===== src/rtl/std_fp_mult_arbiter.sv =====
// ----------------------------------------------------------------------------
// std_fp_mult_arbiter
//
// Shares one pipelined fixed-point multiplier (go/done handshake) among
// NUM_REQ requesters. Each requester holds a level go with its packed
// operands. The arbiter picks one round-robin, latches its operands and
// drives the multiplier until done. It then returns the product with a
// one-cycle done pulse to the owner.
//
// Optional feature macro: FP_MULT_ARB_WDOG_EN
//   defined   : a BUSY watchdog forces completion (result 0) and sets a
//               sticky wdog_err after WDOG_CYCLES cycles without mul_done.
//   undefined : no watchdog; wdog_err is tied to 0.
//
// Ports
//   clk, reset            clock, asynchronous active-high reset
//   req_go    [NUM_REQ]   per-requester level request, held until req_done
//   req_left/right        packed operands, requester i at [i*WIDTH +: WIDTH]
//   req_done  [NUM_REQ]   one-hot, one-cycle completion pulse
//   req_out   [WIDTH]     product of the last completed operation
//   grant     [NUM_REQ]   one-hot current owner, 0 when idle
//   mul_left/right        operand registers to the multiplier
//   mul_go                multiplier go
//   mul_out, mul_done     multiplier result and done
//   wdog_err              sticky watchdog timeout flag
//
// State table
//   state | meaning
//   IDLE  | no owner; picks the next requester at or after rr_ptr
//   BUSY  | owner granted, mul_go high, operands frozen until mul_done
//   DRAIN | one cycle with mul_go low so the multiplier's done pipe clears
// ----------------------------------------------------------------------------
module std_fp_mult_arbiter #(
    parameter int WIDTH       = 4,
    parameter int NUM_REQ     = 4,
    parameter int MUL_LAT     = 3,
    parameter int WDOG_CYCLES = 15
) (
    input  logic                       clk,
    input  logic                       reset,
    input  logic [NUM_REQ-1:0]         req_go,
    input  logic [NUM_REQ*WIDTH-1:0]   req_left,
    input  logic [NUM_REQ*WIDTH-1:0]   req_right,
    output logic [NUM_REQ-1:0]         req_done,
    output logic [WIDTH-1:0]           req_out,
    output logic [NUM_REQ-1:0]         grant,
    output logic [WIDTH-1:0]           mul_left,
    output logic [WIDTH-1:0]           mul_right,
    output logic                       mul_go,
    input  logic [WIDTH-1:0]           mul_out,
    input  logic                       mul_done,
    output logic                       wdog_err
);

    localparam int IDX_W = $clog2(NUM_REQ);

    if (NUM_REQ < 2 || MUL_LAT < 1 || WDOG_CYCLES < 1) begin : g_param_check
        $error("std_fp_mult_arbiter: NUM_REQ must be >= 2, MUL_LAT and WDOG_CYCLES >= 1");
    end

    typedef enum logic [1:0] {
        IDLE  = 2'd0,
        BUSY  = 2'd1,
        DRAIN = 2'd2
    } state_t;

    state_t               state_q,     state_d;
    logic [IDX_W-1:0]     rr_ptr_q,    rr_ptr_d;
    logic [IDX_W-1:0]     owner_q,     owner_d;
    logic [NUM_REQ-1:0]   grant_q,     grant_d;
    logic [NUM_REQ-1:0]   req_done_q,  req_done_d;
    logic [WIDTH-1:0]     req_out_q,   req_out_d;
    logic [WIDTH-1:0]     mul_left_q,  mul_left_d;
    logic [WIDTH-1:0]     mul_right_q, mul_right_d;
    logic                 mul_go_q,    mul_go_d;

`ifdef FP_MULT_ARB_WDOG_EN
    localparam int WD_W = $clog2(WDOG_CYCLES + 1);
    logic [WD_W-1:0]      wdog_cnt_q,  wdog_cnt_d;
    logic                 wdog_err_q,  wdog_err_d;
`endif

    // Round-robin pick: first set request at or after rr_ptr, wrapping.
    logic                 pick_valid;
    logic [IDX_W-1:0]     pick_idx;

    always_comb begin
        pick_valid = 1'b0;
        pick_idx   = '0;
        for (int k = 0; k < NUM_REQ; k++) begin
            int j;
            j = int'(rr_ptr_q) + k;
            if (j >= NUM_REQ) begin
                j = j - NUM_REQ;
            end
            if (!pick_valid && req_go[IDX_W'(j)]) begin
                pick_valid = 1'b1;
                pick_idx   = IDX_W'(j);
            end
        end
    end

    // Pointer moves past the owner so it ranks last at the next pick.
    logic [IDX_W-1:0]     next_ptr;
    assign next_ptr = (owner_q == IDX_W'(NUM_REQ - 1)) ? '0 : owner_q + IDX_W'(1);

    logic                 complete;
    logic [WIDTH-1:0]     result;

    always_comb begin
        state_d     = state_q;
        rr_ptr_d    = rr_ptr_q;
        owner_d     = owner_q;
        grant_d     = grant_q;
        req_done_d  = '0;
        req_out_d   = req_out_q;
        mul_left_d  = mul_left_q;
        mul_right_d = mul_right_q;
        mul_go_d    = mul_go_q;
        complete    = 1'b0;
        result      = mul_out;
`ifdef FP_MULT_ARB_WDOG_EN
        wdog_cnt_d  = wdog_cnt_q;
        wdog_err_d  = wdog_err_q;
`endif

        case (state_q)
            IDLE: begin
                if (pick_valid) begin
                    owner_d     = pick_idx;
                    grant_d     = NUM_REQ'(1) << pick_idx;
                    mul_left_d  = req_left[pick_idx*WIDTH +: WIDTH];
                    mul_right_d = req_right[pick_idx*WIDTH +: WIDTH];
                    mul_go_d    = 1'b1;
                    state_d     = BUSY;
`ifdef FP_MULT_ARB_WDOG_EN
                    // Terminal count reached in the WDOG_CYCLES-th BUSY cycle.
                    wdog_cnt_d  = WD_W'(WDOG_CYCLES - 1);
`endif
                end
            end

            BUSY: begin
                complete = mul_done;
`ifdef FP_MULT_ARB_WDOG_EN
                if (!mul_done) begin
                    if (wdog_cnt_q == '0) begin
                        complete   = 1'b1;
                        result     = '0;
                        wdog_err_d = 1'b1;
                    end else begin
                        wdog_cnt_d = wdog_cnt_q - WD_W'(1);
                    end
                end
`endif
                if (complete) begin
                    req_out_d  = result;
                    req_done_d = NUM_REQ'(1) << owner_q;
                    mul_go_d   = 1'b0;
                    grant_d    = '0;
                    rr_ptr_d   = next_ptr;
                    state_d    = DRAIN;
                end
            end

            DRAIN: begin
                state_d = IDLE;
            end

            default: begin
                state_d  = IDLE;
                mul_go_d = 1'b0;
                grant_d  = '0;
            end
        endcase
    end

    always_ff @(posedge clk or posedge reset) begin
        if (reset) begin
            state_q     <= IDLE;
            rr_ptr_q    <= '0;
            owner_q     <= '0;
            grant_q     <= '0;
            req_done_q  <= '0;
            req_out_q   <= '0;
            mul_left_q  <= '0;
            mul_right_q <= '0;
            mul_go_q    <= 1'b0;
`ifdef FP_MULT_ARB_WDOG_EN
            wdog_cnt_q  <= '0;
            wdog_err_q  <= 1'b0;
`endif
        end else begin
            state_q     <= state_d;
            rr_ptr_q    <= rr_ptr_d;
            owner_q     <= owner_d;
            grant_q     <= grant_d;
            req_done_q  <= req_done_d;
            req_out_q   <= req_out_d;
            mul_left_q  <= mul_left_d;
            mul_right_q <= mul_right_d;
            mul_go_q    <= mul_go_d;
`ifdef FP_MULT_ARB_WDOG_EN
            wdog_cnt_q  <= wdog_cnt_d;
            wdog_err_q  <= wdog_err_d;
`endif
        end
    end

    assign grant     = grant_q;
    assign req_done  = req_done_q;
    assign req_out   = req_out_q;
    assign mul_left  = mul_left_q;
    assign mul_right = mul_right_q;
    assign mul_go    = mul_go_q;

`ifdef FP_MULT_ARB_WDOG_EN
    assign wdog_err = wdog_err_q;
`else
    assign wdog_err = 1'b0;
`endif

endmodule


===== config.mk =====
export PLATFORM = ihp-sg13g2
export DESIGN_NAME = std_fp_mult_arbiter
export DESIGN_NICKNAME = d
export VERILOG_FILES = /design/src/rtl/std_fp_mult_arbiter.sv
export SDC_FILE = /design/constraint.sdc
export NUM_CORES = 1
export LEC_CHECK = 0
export BUFFER_PORTS_ARGS = -buffer_cell sg13g2_buf_1
export CORE_UTILIZATION = 43
export DETAILED_ROUTE_END_ITERATION = 7
export GPL_ROUTABILITY_DRIVEN = 0
export PLACE_DENSITY = 0.79
export SETUP_SLACK_MARGIN = 0.15
export SYNTH_ARGS = -nofsm -noshare
export SYNTH_HDL_FRONTEND = slang
export SYNTH_SLANG_ARGS = --single-unit
export TNS_END_PERCENT = 30

===== constraint.sdc =====
create_clock -name clk -period 3.5 [get_ports clk]
set_input_delay 1.05 -clock clk [delete_from_list [all_inputs] [get_ports clk]]
set_output_delay 1.05 -clock clk [all_outputs]
set_load 0.02 [all_outputs]

==> results of run 1 <==
## state kept, by name, summed over array words and instances, names as in the netlist
register	flops
grant	4
mul_left	4
mul_right	4
req_done	4
req_out	4
owner_q	2
rr_ptr_q	2
state_q	2
mul_go	1
## cells in the mapped netlist
| cell | instances |
|---|---|
| a21o_1 | 4 |
| a21oi_1 | 8 |
| a221oi_1 | 10 |
| and2_1 | 4 |
| and3_1 | 1 |
| buf_1 | 1 |
| buf_2 | 2 |
| buf_4 | 1 |
| buf_8 | 2 |
| dfrbpq_1 | 27 |
| inv_1 | 30 |
| mux2_1 | 12 |
| mux2_2 | 6 |
| nand2_1 | 5 |
| nand2b_1 | 8 |
| nor2_1 | 12 |
| nor2_2 | 1 |
| nor2b_1 | 3 |
| nor3_1 | 2 |
| nor3_2 | 1 |
| nor4_2 | 1 |
| o21ai_1 | 6 |
| or3_1 | 1 |
| tielo | 1 |
| xor2_1 | 1 |
## power groups by stage
stage	Sequential, mW	Clock [mW]	Combinational [mW]
2_1_floorplan	0.658	0	0.198
3_3_place_gp	0.615	0	0.318
3_5_place_dp	0.619	0	0.327
4_1_cts	0.614	0.118	0.328
5_1_grt	0.621	0.131	0.358
6_report	0.612	0.116	0.322
## per-stage QoR
stage	instance area (sq um)	hold WS [ns]
2_1_floorplan	2607	0.2800
3_3_place_gp	3043	0.2723
3_5_place_dp	3043	0.2996
4_1_cts	3121	0.3137
5_1_grt	3121	0.3329
6_report	3121	0.3093
## critical path, stage by stage
cell      delay (ns)
buf_1           0.09
mux2_1          0.13
a221oi_1        0.53
buf_1           0.27
mux2_2          0.22
a221oi_1        0.17
## worst max path at each step
| stage | from | end |
|---|---|---|
| detailed placement | req_go[0] | mul_right[3] |
| global placement | req_go[0] | mul_right[3] |
| finish | req_go[2] | mul_right[3] |
| global route | req_go[2] | mul_right[3] |
| CTS | req_go[0] | mul_right[3] |
| floorplan | req_go[0] | mul_right[0] |
## cell type report
class,instances,share of cell area [%]
multi-input combinational,86,32.91
tie,1,0.2326
inverter,30,5.233
timing repair buffer,72,16.74
clock buffer,5,2.326
clock inverter,1,0.1744
sequential,27,42.38
## per-layer routing
layer / GRT usage (%) / up-vias / part of all wire, %
Metal2: 14.40 / 537 / 50
Metal4: 0 / 0 / 1.2
Metal1: - / 663 / -
Metal5: 0 / - / 0
Metal3: 10.01 / 17 / 49
## cells by family after synthesis
group	after synthesis
buffers and inverters	36
xor gates and xnor gates	1
muxes	18
and+or+nand+nor	39
AOI/OAI and AO/OA	28
other	1
DFF	27
==> flow_metrics.env, run 1 <==
export IMPL_r2r_cells=5
export IMPL_setup_tns_ns=0
export IMPL_finalHoldViolCount=0
export IMPL_root_buffer="buf_4"
export IMPL_io_buffers=63
export IMPL_antenna_found_initial=0
export IMPL_critPathRequiredTime_ns=3.54
export IMPL_synth_warnings=1
export IMPL_synthMuxAreaShare_pct=12.94
export IMPL_synth_comb_area_leader="simple AND/OR/NAND/NOR gates"
export IMPL_maxSlewViolCount=0
export IMPL_dr_pass1_iters=4
export IMPL_n_fill_cell=334
export IMPL_die_w_microns=112.9
export IMPL_final_cells=222
export IMPL_p_leak_nw=184.3
export IMPL_hold_start="mul_go"
export IMPL_area_delta_synth_final_pct=19.69
export IMPL_grt_max_degree=9
export IMPL_power_switching_uw=282.3
export IMPL_final_cell_mix="buf_1, inv_1, dfrbpq_1"
export IMPL_fin_ws_ns=1.102
export IMPL_dp_cells=216
export IMPL_grt_pass1_wl_mm=8.251
export IMPL_hold_depth=2
export IMPL_min_to="mul_go"
export IMPL_grt_ovfl_total=0
export IMPL_cts_max_path_buffers=2
export IMPL_ys_ff_latch=27
export IMPL_combPwrFrac_pct=30.7
export IMPL_numCtsBuffers=5
export IMPL_crit_fanout=8
export IMPL_tritoncts="built"
export IMPL_synth_nets=193
export IMPL_setup_violations_final=0
export IMPL_cap_violations=0
export IMPL_dr_wl_metal3_mm=2.473
export IMPL_p_int_uw=767.3
export IMPL_antenna_cells=0
export IMPL_row_count=20
export IMPL_status="complete, no violations"
export IMPL_floorplan_die_area_sq_um=12740
export IMPL_path_clk_slew_ns=0.05
export IMPL_num_tap_cells=0
export IMPL_max_freq_mhz=417.0
export IMPL_wl_metal2_mm=2.560
export IMPL_ys_types=25
export IMPL_synth_area_sq_um=2607
export IMPL_switching_share_pct=26.89
export IMPL_postCtsSetupBuffers=0
export IMPL_layout_commonest_cell="buf_1"
export IMPL_tightest_slew_ns=0.6172
export IMPL_r2r_slack_ns=1.78
export IMPL_synth_largest_area_cell="dfrbpq_1"
export IMPL_timing_rr_start="rr_ptr_q[1]"
export IMPL_start_util_pct=44.63
export IMPL_ys_seq_area_share_pct=50.73
export IMPL_hold_buffers=0
export IMPL_vias=1217
export IMPL_route_metal4_wl_microns=61
export IMPL_multi_input_area_sq_um=1027
export IMPL_wl_mm=5.095
export IMPL_synth_cells=150
export IMPL_drv_fanout=0
export IMPL_p_seq_share_pct=58.3
export IMPL_synth_compound_area_share_pct=12.39
export IMPL_post_cts_resized=0
export IMPL_p_clk_share_pct=11.0
export IMPL_synthXorXnorAreaFrac_pct=0.5567
export IMPL_worst_clock_skew_ns=0.002332
export IMPL_htreeDepth=2
export IMPL_rsz0062_at_grt="false"
export IMPL_yosys_area_share_simple_pct=13.50
export IMPL_drtIter0Drc=28
export IMPL_power_density_nw_per_um2=336.4
export IMPL_synth_area_top_cells="dfrbpq_1, mux2_1, inv_1"
export IMPL_timing_final_crit_share_pct=68.52
export IMPL_wl_per_cell_microns=22.95
export IMPL_die_y_microns=112.9
export IMPL_drive_above_1_share_pct=6.306
export IMPL_seqCellArea_sq_um=1323
export IMPL_relSlewSlack_pct=75.38
export IMPL_grt_pass1_vias=1342
export IMPL_hpwl_mm=4.345
export IMPL_cts_sinks=27
export IMPL_ant_nets=0
export IMPL_start_kind="input port"
export IMPL_route_detailed_drc=0
export IMPL_pre_cts_ws_ns=0.8706
export IMPL_clkLatencyLatePin_ns=0.19
export IMPL_fin_nets=266
export IMPL_post_route_util_pct=53.42
export IMPL_core_area_sq_um=5842
export IMPL_min_period_ns=2.398
export IMPL_r2r_end="mul_right[3]"
export IMPL_synth_top_cell_area_share_pct=50.73
export IMPL_worstHoldPathType="reg2reg"
export IMPL_crit_type="in2reg"
export IMPL_arrival_ns=2.44
export IMPL_via_per_inst=5.482
export IMPL_grt_usage_pct=5.977
export IMPL_endpoint_kind="flip-flop"
export IMPL_boundaryPins=65
export IMPL_finalPower_mw=1.050
export IMPL_ir_drop_v=0.002555
export IMPL_avgSynthCellArea_sq_um=17.38
Power figures use the tool's default switching activity.
==> inputs of run 2 (changes only) <==
--- a/config.mk
+++ b/config.mk
@@ -9,7 +9,7 @@
 export CORE_UTILIZATION = 43
 export DETAILED_ROUTE_END_ITERATION = 7
 export GPL_ROUTABILITY_DRIVEN = 0
-export PLACE_DENSITY = 0.79
+export PLACE_DENSITY = 0.82
 export SETUP_SLACK_MARGIN = 0.15
 export SYNTH_ARGS = -nofsm -noshare
 export SYNTH_HDL_FRONTEND = slang
==> constraint.sdc (replaced) <==
create_clock -name clk -period 2 [get_ports clk]
set_input_delay 0.6 -clock clk [delete_from_list [all_inputs] [get_ports clk]]
set_output_delay 0.6 -clock clk [all_outputs]
set_load 0.02 [all_outputs]
==> run 2 against run 1 <==
Net effect:
- first-iteration DRC count increased to 3.4 times the previous value
- sequential share of layout area down 0.24 points
- non-clock buffer count rose by 2
- count of clock-buffer cells in the layout unchanged
- critical path type unchanged
- worst hold slack got worse by 0.022 ns
- clock power grew 73%
- combinational power grew 76%
- largest cell class unchanged
- wire length decreased by 0.69%
- highest routed layer unchanged
- cell area increased by 0.58%
==> flow_metrics.env, run 2 (synthesis results as in run 1) <==
export IMPL_tritoncts="built"
export IMPL_hold_buffers=0
export IMPL_antenna_found_initial=0
export IMPL_combPwrFrac_pct=30.8
export IMPL_fin_nets=268
export IMPL_die_y_microns=112.9
export IMPL_wl_mm=5.060
export IMPL_start_util_pct=44.63
export IMPL_dpl_cell_area_sq_um=3061
export IMPL_postCtsSetupBuffers=0
export IMPL_crit_fanout=7
export IMPL_critPathLaunch="req_go[2]"
export IMPL_start_kind="input port"
export IMPL_grt_pass1_wl_mm=8.064
export IMPL_whs_ns=0.2871
export IMPL_endpoint_kind="flip-flop"
export IMPL_r2r_cells=6
export IMPL_p_clk_share_pct=10.9
export IMPL_p_seq_share_pct=58.3
export IMPL_r2r_slack_ns=0.65
export IMPL_area_delta_synth_final_pct=20.39
export IMPL_finalInstanceArea_sq_um=3139
export IMPL_r2r_end="mul_left[1]"
export IMPL_drive_above_1_share_pct=7.143
export IMPL_finalHoldViolCount=0
export IMPL_status="complete, no violations"
export IMPL_floorplan_die_area_sq_um=12740
export IMPL_finalPower_mw=1.839
export IMPL_p_leak_nw=185.5
export IMPL_cts_max_path_buffers=2
export IMPL_htreeDepth=2
export IMPL_arrival_ns=1.63
export IMPL_timing_rr_start="rr_ptr_q[1]"
export IMPL_io_buffers=63
export IMPL_rsz0062_at_grt="false"
export IMPL_cts_sinks=27
export IMPL_grt_pass1_vias=1254
export IMPL_via_per_inst=5.063
export IMPL_clkLatencyLatePin_ns=0.19
export IMPL_die_w_microns=112.9
export IMPL_route_detailed_drc=0
export IMPL_hpwl_mm=4.298
export IMPL_switching_share_pct=26.68
export IMPL_gr_usage_metal3_pct=8.662
export IMPL_power_density_nw_per_um2=586.0
export IMPL_dr_pass1_iters=4
export IMPL_antenna_cells=0
export IMPL_vias=1134
export IMPL_critPathRequiredTime_ns=2.06
export IMPL_crit_type="in2reg"
export IMPL_worstHoldPathType="reg2reg"
export IMPL_tightest_slew_ns=0.3033
export IMPL_cap_violations=0
export IMPL_num_tap_cells=0
export IMPL_grt_usage_pct=5.796
export IMPL_power_switching_uw=490.7
export IMPL_busiest_layer="Metal2"
export IMPL_root_buffer="buf_4"
export IMPL_row_count=20
export IMPL_metal4_usage_pct=0
export IMPL_use_metal2_pct=15.36
export IMPL_final_cell_mix="buf_1, inv_1, dfrbpq_1"
export IMPL_drv_fanout=0
export IMPL_timing_final_crit_share_pct=78.37
export IMPL_setup_violations_final=0
export IMPL_ir_drop_v=0.003854
export IMPL_boundaryPins=65
export IMPL_maxSlewViolCount=0
export IMPL_min_period_ns=1.567
export IMPL_layout_commonest_cell="buf_1"
export IMPL_post_cts_resized=0
export IMPL_drtIter0Drc=94
export IMPL_ant_nets=0
export IMPL_hold_start="grant[0]"
export IMPL_grt_ovfl_total=0
export IMPL_worst_clock_skew_ns=0.005301
export IMPL_numCtsBuffers=5
export IMPL_p_int_mw=1.348
export IMPL_path_clk_slew_ns=0.05
export IMPL_relSlewSlack_pct=87.91
export IMPL_crit_end="mul_left[1]"
export IMPL_core_area_sq_um=5842
export IMPL_max_freq_mhz=638.0
export IMPL_setup_tns_ns=0
export IMPL_wl_per_cell_microns=22.59
export IMPL_grt_max_degree=9
run 2: cell count changes in the layout (fill, tap and decap cells not counted), sizes merged:
cell	before	now
buf	77	79
run 2: metrics by stage:
stage | util (%) | cells | setup WS (ns)
6_report | 53.73 | 224 | 0.4326
4_1_cts | 53.73 | 224 | 0.4343
3_5_place_dp | 52.39 | 218 | 0.2306
5_1_grt | 53.73 | 224 | 0.3649
2_1_floorplan | - | 150 | 0.4855
3_3_place_gp | 52.39 | 218 | 0.2561
run 2: power groups by stage:
stage	clock (mW)	sequential, mW	combinational (mW)
3_3_place_gp	0	1.08	0.567
4_1_cts	0.209	1.07	0.579
5_1_grt	0.227	1.09	0.627
2_1_floorplan	0	1.15	0.346
3_5_place_dp	0	1.08	0.576
6_report	0.201	1.07	0.566
run 2: worst min-delay path by stage:
| stage | depth (start not counted) | endpoint |
|---|---|---|
| after floorplan | 1 | req_done[0] |
| after global placement | 2 | grant[0] |
| after detailed placement | 2 | grant[0] |
| after CTS | 2 | grant[0] |
| after global routing | 2 | grant[0] |
| final | 2 | grant[0] |
run 2: critical path: stages:
cell and delay [ns]:
buf_1 0.09, mux2_1 0.12, a221oi_1 0.15, buf_2 0.16, buf_1 0.16, mux2_2 0.21, a221oi_1 0.13
run 2: layer usage:
layer	routed length [microns]	vias up
Metal1	-	664
Metal2	2855	462
Metal3	2156	8
Metal4	48	0
Metal5	0	-
run 2: final cells by class:
cell class              instances  area (sq um)
fillers                       329          2703
flip-flops and latches         27          1323
multi-input cells              86          1027
repair buffers                 74         540.7
inverters                      30         163.3
clock buffers                   5         72.58
tie cells                       1         7.258
clock inverters                 1         5.443
==> inputs of run 3 (changes only) <==
--- a/config.mk
+++ b/config.mk
@@ -5,11 +5,12 @@
 export SDC_FILE = /design/constraint.sdc
 export NUM_CORES = 1
 export LEC_CHECK = 0
+export ABC_AREA = 1
 export BUFFER_PORTS_ARGS = -buffer_cell sg13g2_buf_1
 export CORE_UTILIZATION = 43
 export DETAILED_ROUTE_END_ITERATION = 7
 export GPL_ROUTABILITY_DRIVEN = 0
-export PLACE_DENSITY = 0.82
+export PLACE_DENSITY = 0.77
 export SETUP_SLACK_MARGIN = 0.15
 export SYNTH_ARGS = -nofsm -noshare
 export SYNTH_HDL_FRONTEND = slang
==> constraint.sdc (replaced) <==
create_clock -name clk -period 1.55 [get_ports clk]
set_input_delay 0.465 -clock clk [delete_from_list [all_inputs] [get_ports clk]]
set_output_delay 0.465 -clock clk [all_outputs]
set_load 0.02 [all_outputs]
==> run 3 against run 2 <==
Net effect:
- global-route usage up 0.55 points
- cell area increased by 28%
- sequential cell count unchanged
- final cell count increased by 49%
- worst hold slack got worse by 0.0096 ns
- count of clock-buffer cells in the layout is the same
- die area is 11% higher
- clock skew is 0.0011 ns lower
- register-to-register slack worse by 0.53 ns
- non-clock buffer count grew 41
- largest cell class is now multi-input gates
==> flow_metrics.env, run 3 <==
export IMPL_pre_cts_ws_ns=-0.09867
export IMPL_ys_seq_area_share_pct=43.60
export IMPL_max_freq_mhz=688.8
export IMPL_core_area_sq_um=6630
export IMPL_grt_pass1_wl_mm=10.32
export IMPL_r2r_cells=14
export IMPL_die_w_microns=119.0
export IMPL_cts_sinks=27
export IMPL_maxSlewViolCount=0
export IMPL_r2r_end="mul_right[3]"
export IMPL_io_buffers=63
export IMPL_min_period_ns=1.452
export IMPL_ys_top_cells_by_count="nand2_1, nand3_1, dfrbpq_1"
export IMPL_die_y_microns=119.0
export IMPL_final_cell_mix="buf_1, nand3_1, nand2_1"
export IMPL_wl_mm=6.689
export IMPL_synth_nets=266
export IMPL_synth_ff_type="dfrbpq_1"
export IMPL_grt_ovfl_total=0
export IMPL_synth_area_top_cells="dfrbpq_1, nand3_1, nand2_1"
export IMPL_cts_max_path_buffers=2
export IMPL_multi_input_area_sq_um=1530
export IMPL_cap_violations=0
export IMPL_hold_depth=1
export IMPL_antenna_found_initial=0
export IMPL_relSlewSlack_pct=90.48
export IMPL_antenna_cells=0
export IMPL_timing_final_crit_share_pct=93.67
export IMPL_tritoncts="built"
export IMPL_fin_nets=378
export IMPL_dr_wl_metal3_mm=2.584
export IMPL_ys_types=23
export IMPL_hold_start="owner_q[1]"
export IMPL_critPathRequiredTime_ns=1.63
export IMPL_start_util_pct=45.76
export IMPL_synth_top_cell_area_share_pct=43.60
export IMPL_n_fill_cell=374
export IMPL_area_delta_synth_final_pct=32.66
export IMPL_root_buffer="buf_4"
export IMPL_final_cells=334
export IMPL_floorplan_die_area_sq_um=14160
export IMPL_dr_pass1_iters=4
export IMPL_crit_fanout=5
export IMPL_hpwl_mm=5.347
export IMPL_r2r_slack_ns=0.12
export IMPL_crit_type="in2reg"
export IMPL_wl_per_cell_microns=20.03
export IMPL_synth_warnings=1
export IMPL_route_detailed_drc=0
export IMPL_clkLatencyLatePin_ns=0.19
export IMPL_synth_cells=223
export IMPL_ant_nets=0
export IMPL_grt_pass1_vias=1731
export IMPL_dpl_cell_area_sq_um=3656
export IMPL_htreeDepth=2
export IMPL_post_route_util_pct=60.70
export IMPL_timing_rr_start="rr_ptr_q[0]"
export IMPL_via_per_inst=5.198
export IMPL_min_to="req_done[0]"
export IMPL_layout_commonest_cell="buf_1"
export IMPL_arrival_ns=1.53
export IMPL_path_clk_slew_ns=0.05
export IMPL_yosysMostFrequentCell="nand2_1"
export IMPL_synth_area_sq_um=3034
export IMPL_num_tap_cells=0
export IMPL_tightest_slew_ns=0.2387
export IMPL_status="complete, no violations"
export IMPL_finalHoldViolCount=0
export IMPL_grt_max_degree=9
export IMPL_drtIter0Drc=74
export IMPL_synth_largest_area_cell="dfrbpq_1"
export IMPL_numCtsBuffers=5
export IMPL_rsz0062_at_grt="true"
export IMPL_worst_clock_skew_ns=0.004171
export IMPL_endpoint_kind="flip-flop"
export IMPL_vias=1736
export IMPL_start_kind="input port"
export IMPL_dp_cells=314
export IMPL_drive_above_1_share_pct=15.27
export IMPL_avgSynthCellArea_sq_um=13.60
export IMPL_boundaryPins=65
export IMPL_row_count=21
export IMPL_finalInstanceArea_sq_um=4024
export IMPL_ys_ff_latch=27
export IMPL_seqCellArea_sq_um=1326
export IMPL_wl_metal2_mm=3.978
export IMPL_route_metal4_wl_microns=126
export IMPL_fin_ws_ns=0.09813
export IMPL_drv_fanout=0
export IMPL_worstHoldPathType="reg2reg"
export IMPL_setup_violations_final=0
export IMPL_grt_usage_pct=6.341
-- run 3: changes by cell type in the layout (fill, tap and decap cells not counted), sizes merged, moves of 2 or more --
cell / change
nor2: +7
nor3: +2
a21o: -4
and2: -4
buf: +41
mux2: -14
nand2: +42
inv: -9
nand2b: +3
nor2b: +14
nand3: +39
o21ai: +4
a221oi: -10
-- run 3: worst max path at each step --
stage	startpoint	to	slack, ns	depth (start not counted)
2_1_floorplan	req_go[2]	mul_right[1]	0.16	12
3_3_place_gp	req_go[0]	mul_right[1]	-0.06	13
3_5_place_dp	req_go[3]	mul_left[0]	-0.1	13
4_1_cts	req_go[3]	mul_right[0]	0.15	13
5_1_grt	req_go[3]	mul_right[3]	0.005	16
6_report	req_go[3]	mul_right[3]	0.1	16
-- run 3: layer usage --
metal | global-route usage (%) | part of all wire, % | vias up
Metal1 | - | - | 962
Metal2 | 17.63 | 59 | 745
Metal3 | 8.844 | 39 | 29
Metal4 | 0 | 1.9 | 0
Metal5 | 0 | 0 | -
-- run 3: timing repair --
action                     4_1_cts  5_1_grt
setup endpoints to repair       14       15
hold buffers                     0        0
gates resized for setup         15       21
pin swaps                        7       13
setup buffers                    6        8
-- run 3: critical path, cell delays in order --
cell and delay [ns]:
buf_1 0.08, inv_2 0.05, nand2_2 0.06, nand2_2 0.04
nor2_2 0.04, buf_1 0.08, nor2_2 0.06, buf_1 0.08
nand2_1 0.05, nand3_1 0.05, nand2_2 0.09, buf_2 0.12
nor3_1 0.10, nor2_1 0.05, nor2b_1 0.07, nor2b_1 0.04
-- run 3: cells by family after synthesis --
kind of cell	after synthesis	synth area share [%]
AOI/OAI and AO/OA	18	5.441
xor gates and xnor gates	2	0.9569
buffers and inverters	31	8.852
DFF	27	43.60
muxes	4	2.392
other	1	0.2392
and+or+nand+nor	140	38.52
-- run 3: layout make-up --
type,count,share of cell area (%)
clock buffer,5,1.803
clock inverter,1,0.1353
inverter,21,3.066
multi-input combinational,164,38.01
sequential,27,32.96
tie,1,0.1803
timing repair buffer,115,23.85
-- run 3: metrics by stage --
| stage | setup TNS, ns | hold WS, ns |
|---|---|---|
| global route | 0 | 0.2920 |
| CTS | 0 | 0.2778 |
| floorplan | 0 | 0.2449 |
| global placement | -0.3254 | 0.2634 |
| finish | 0 | 0.2775 |
| detailed placement | -0.7244 | 0.2732 |
Power of run 3 is left out: the tool's default activity adds up to more than one toggle a clock period on the data nets, which glitch-free logic cannot reach.
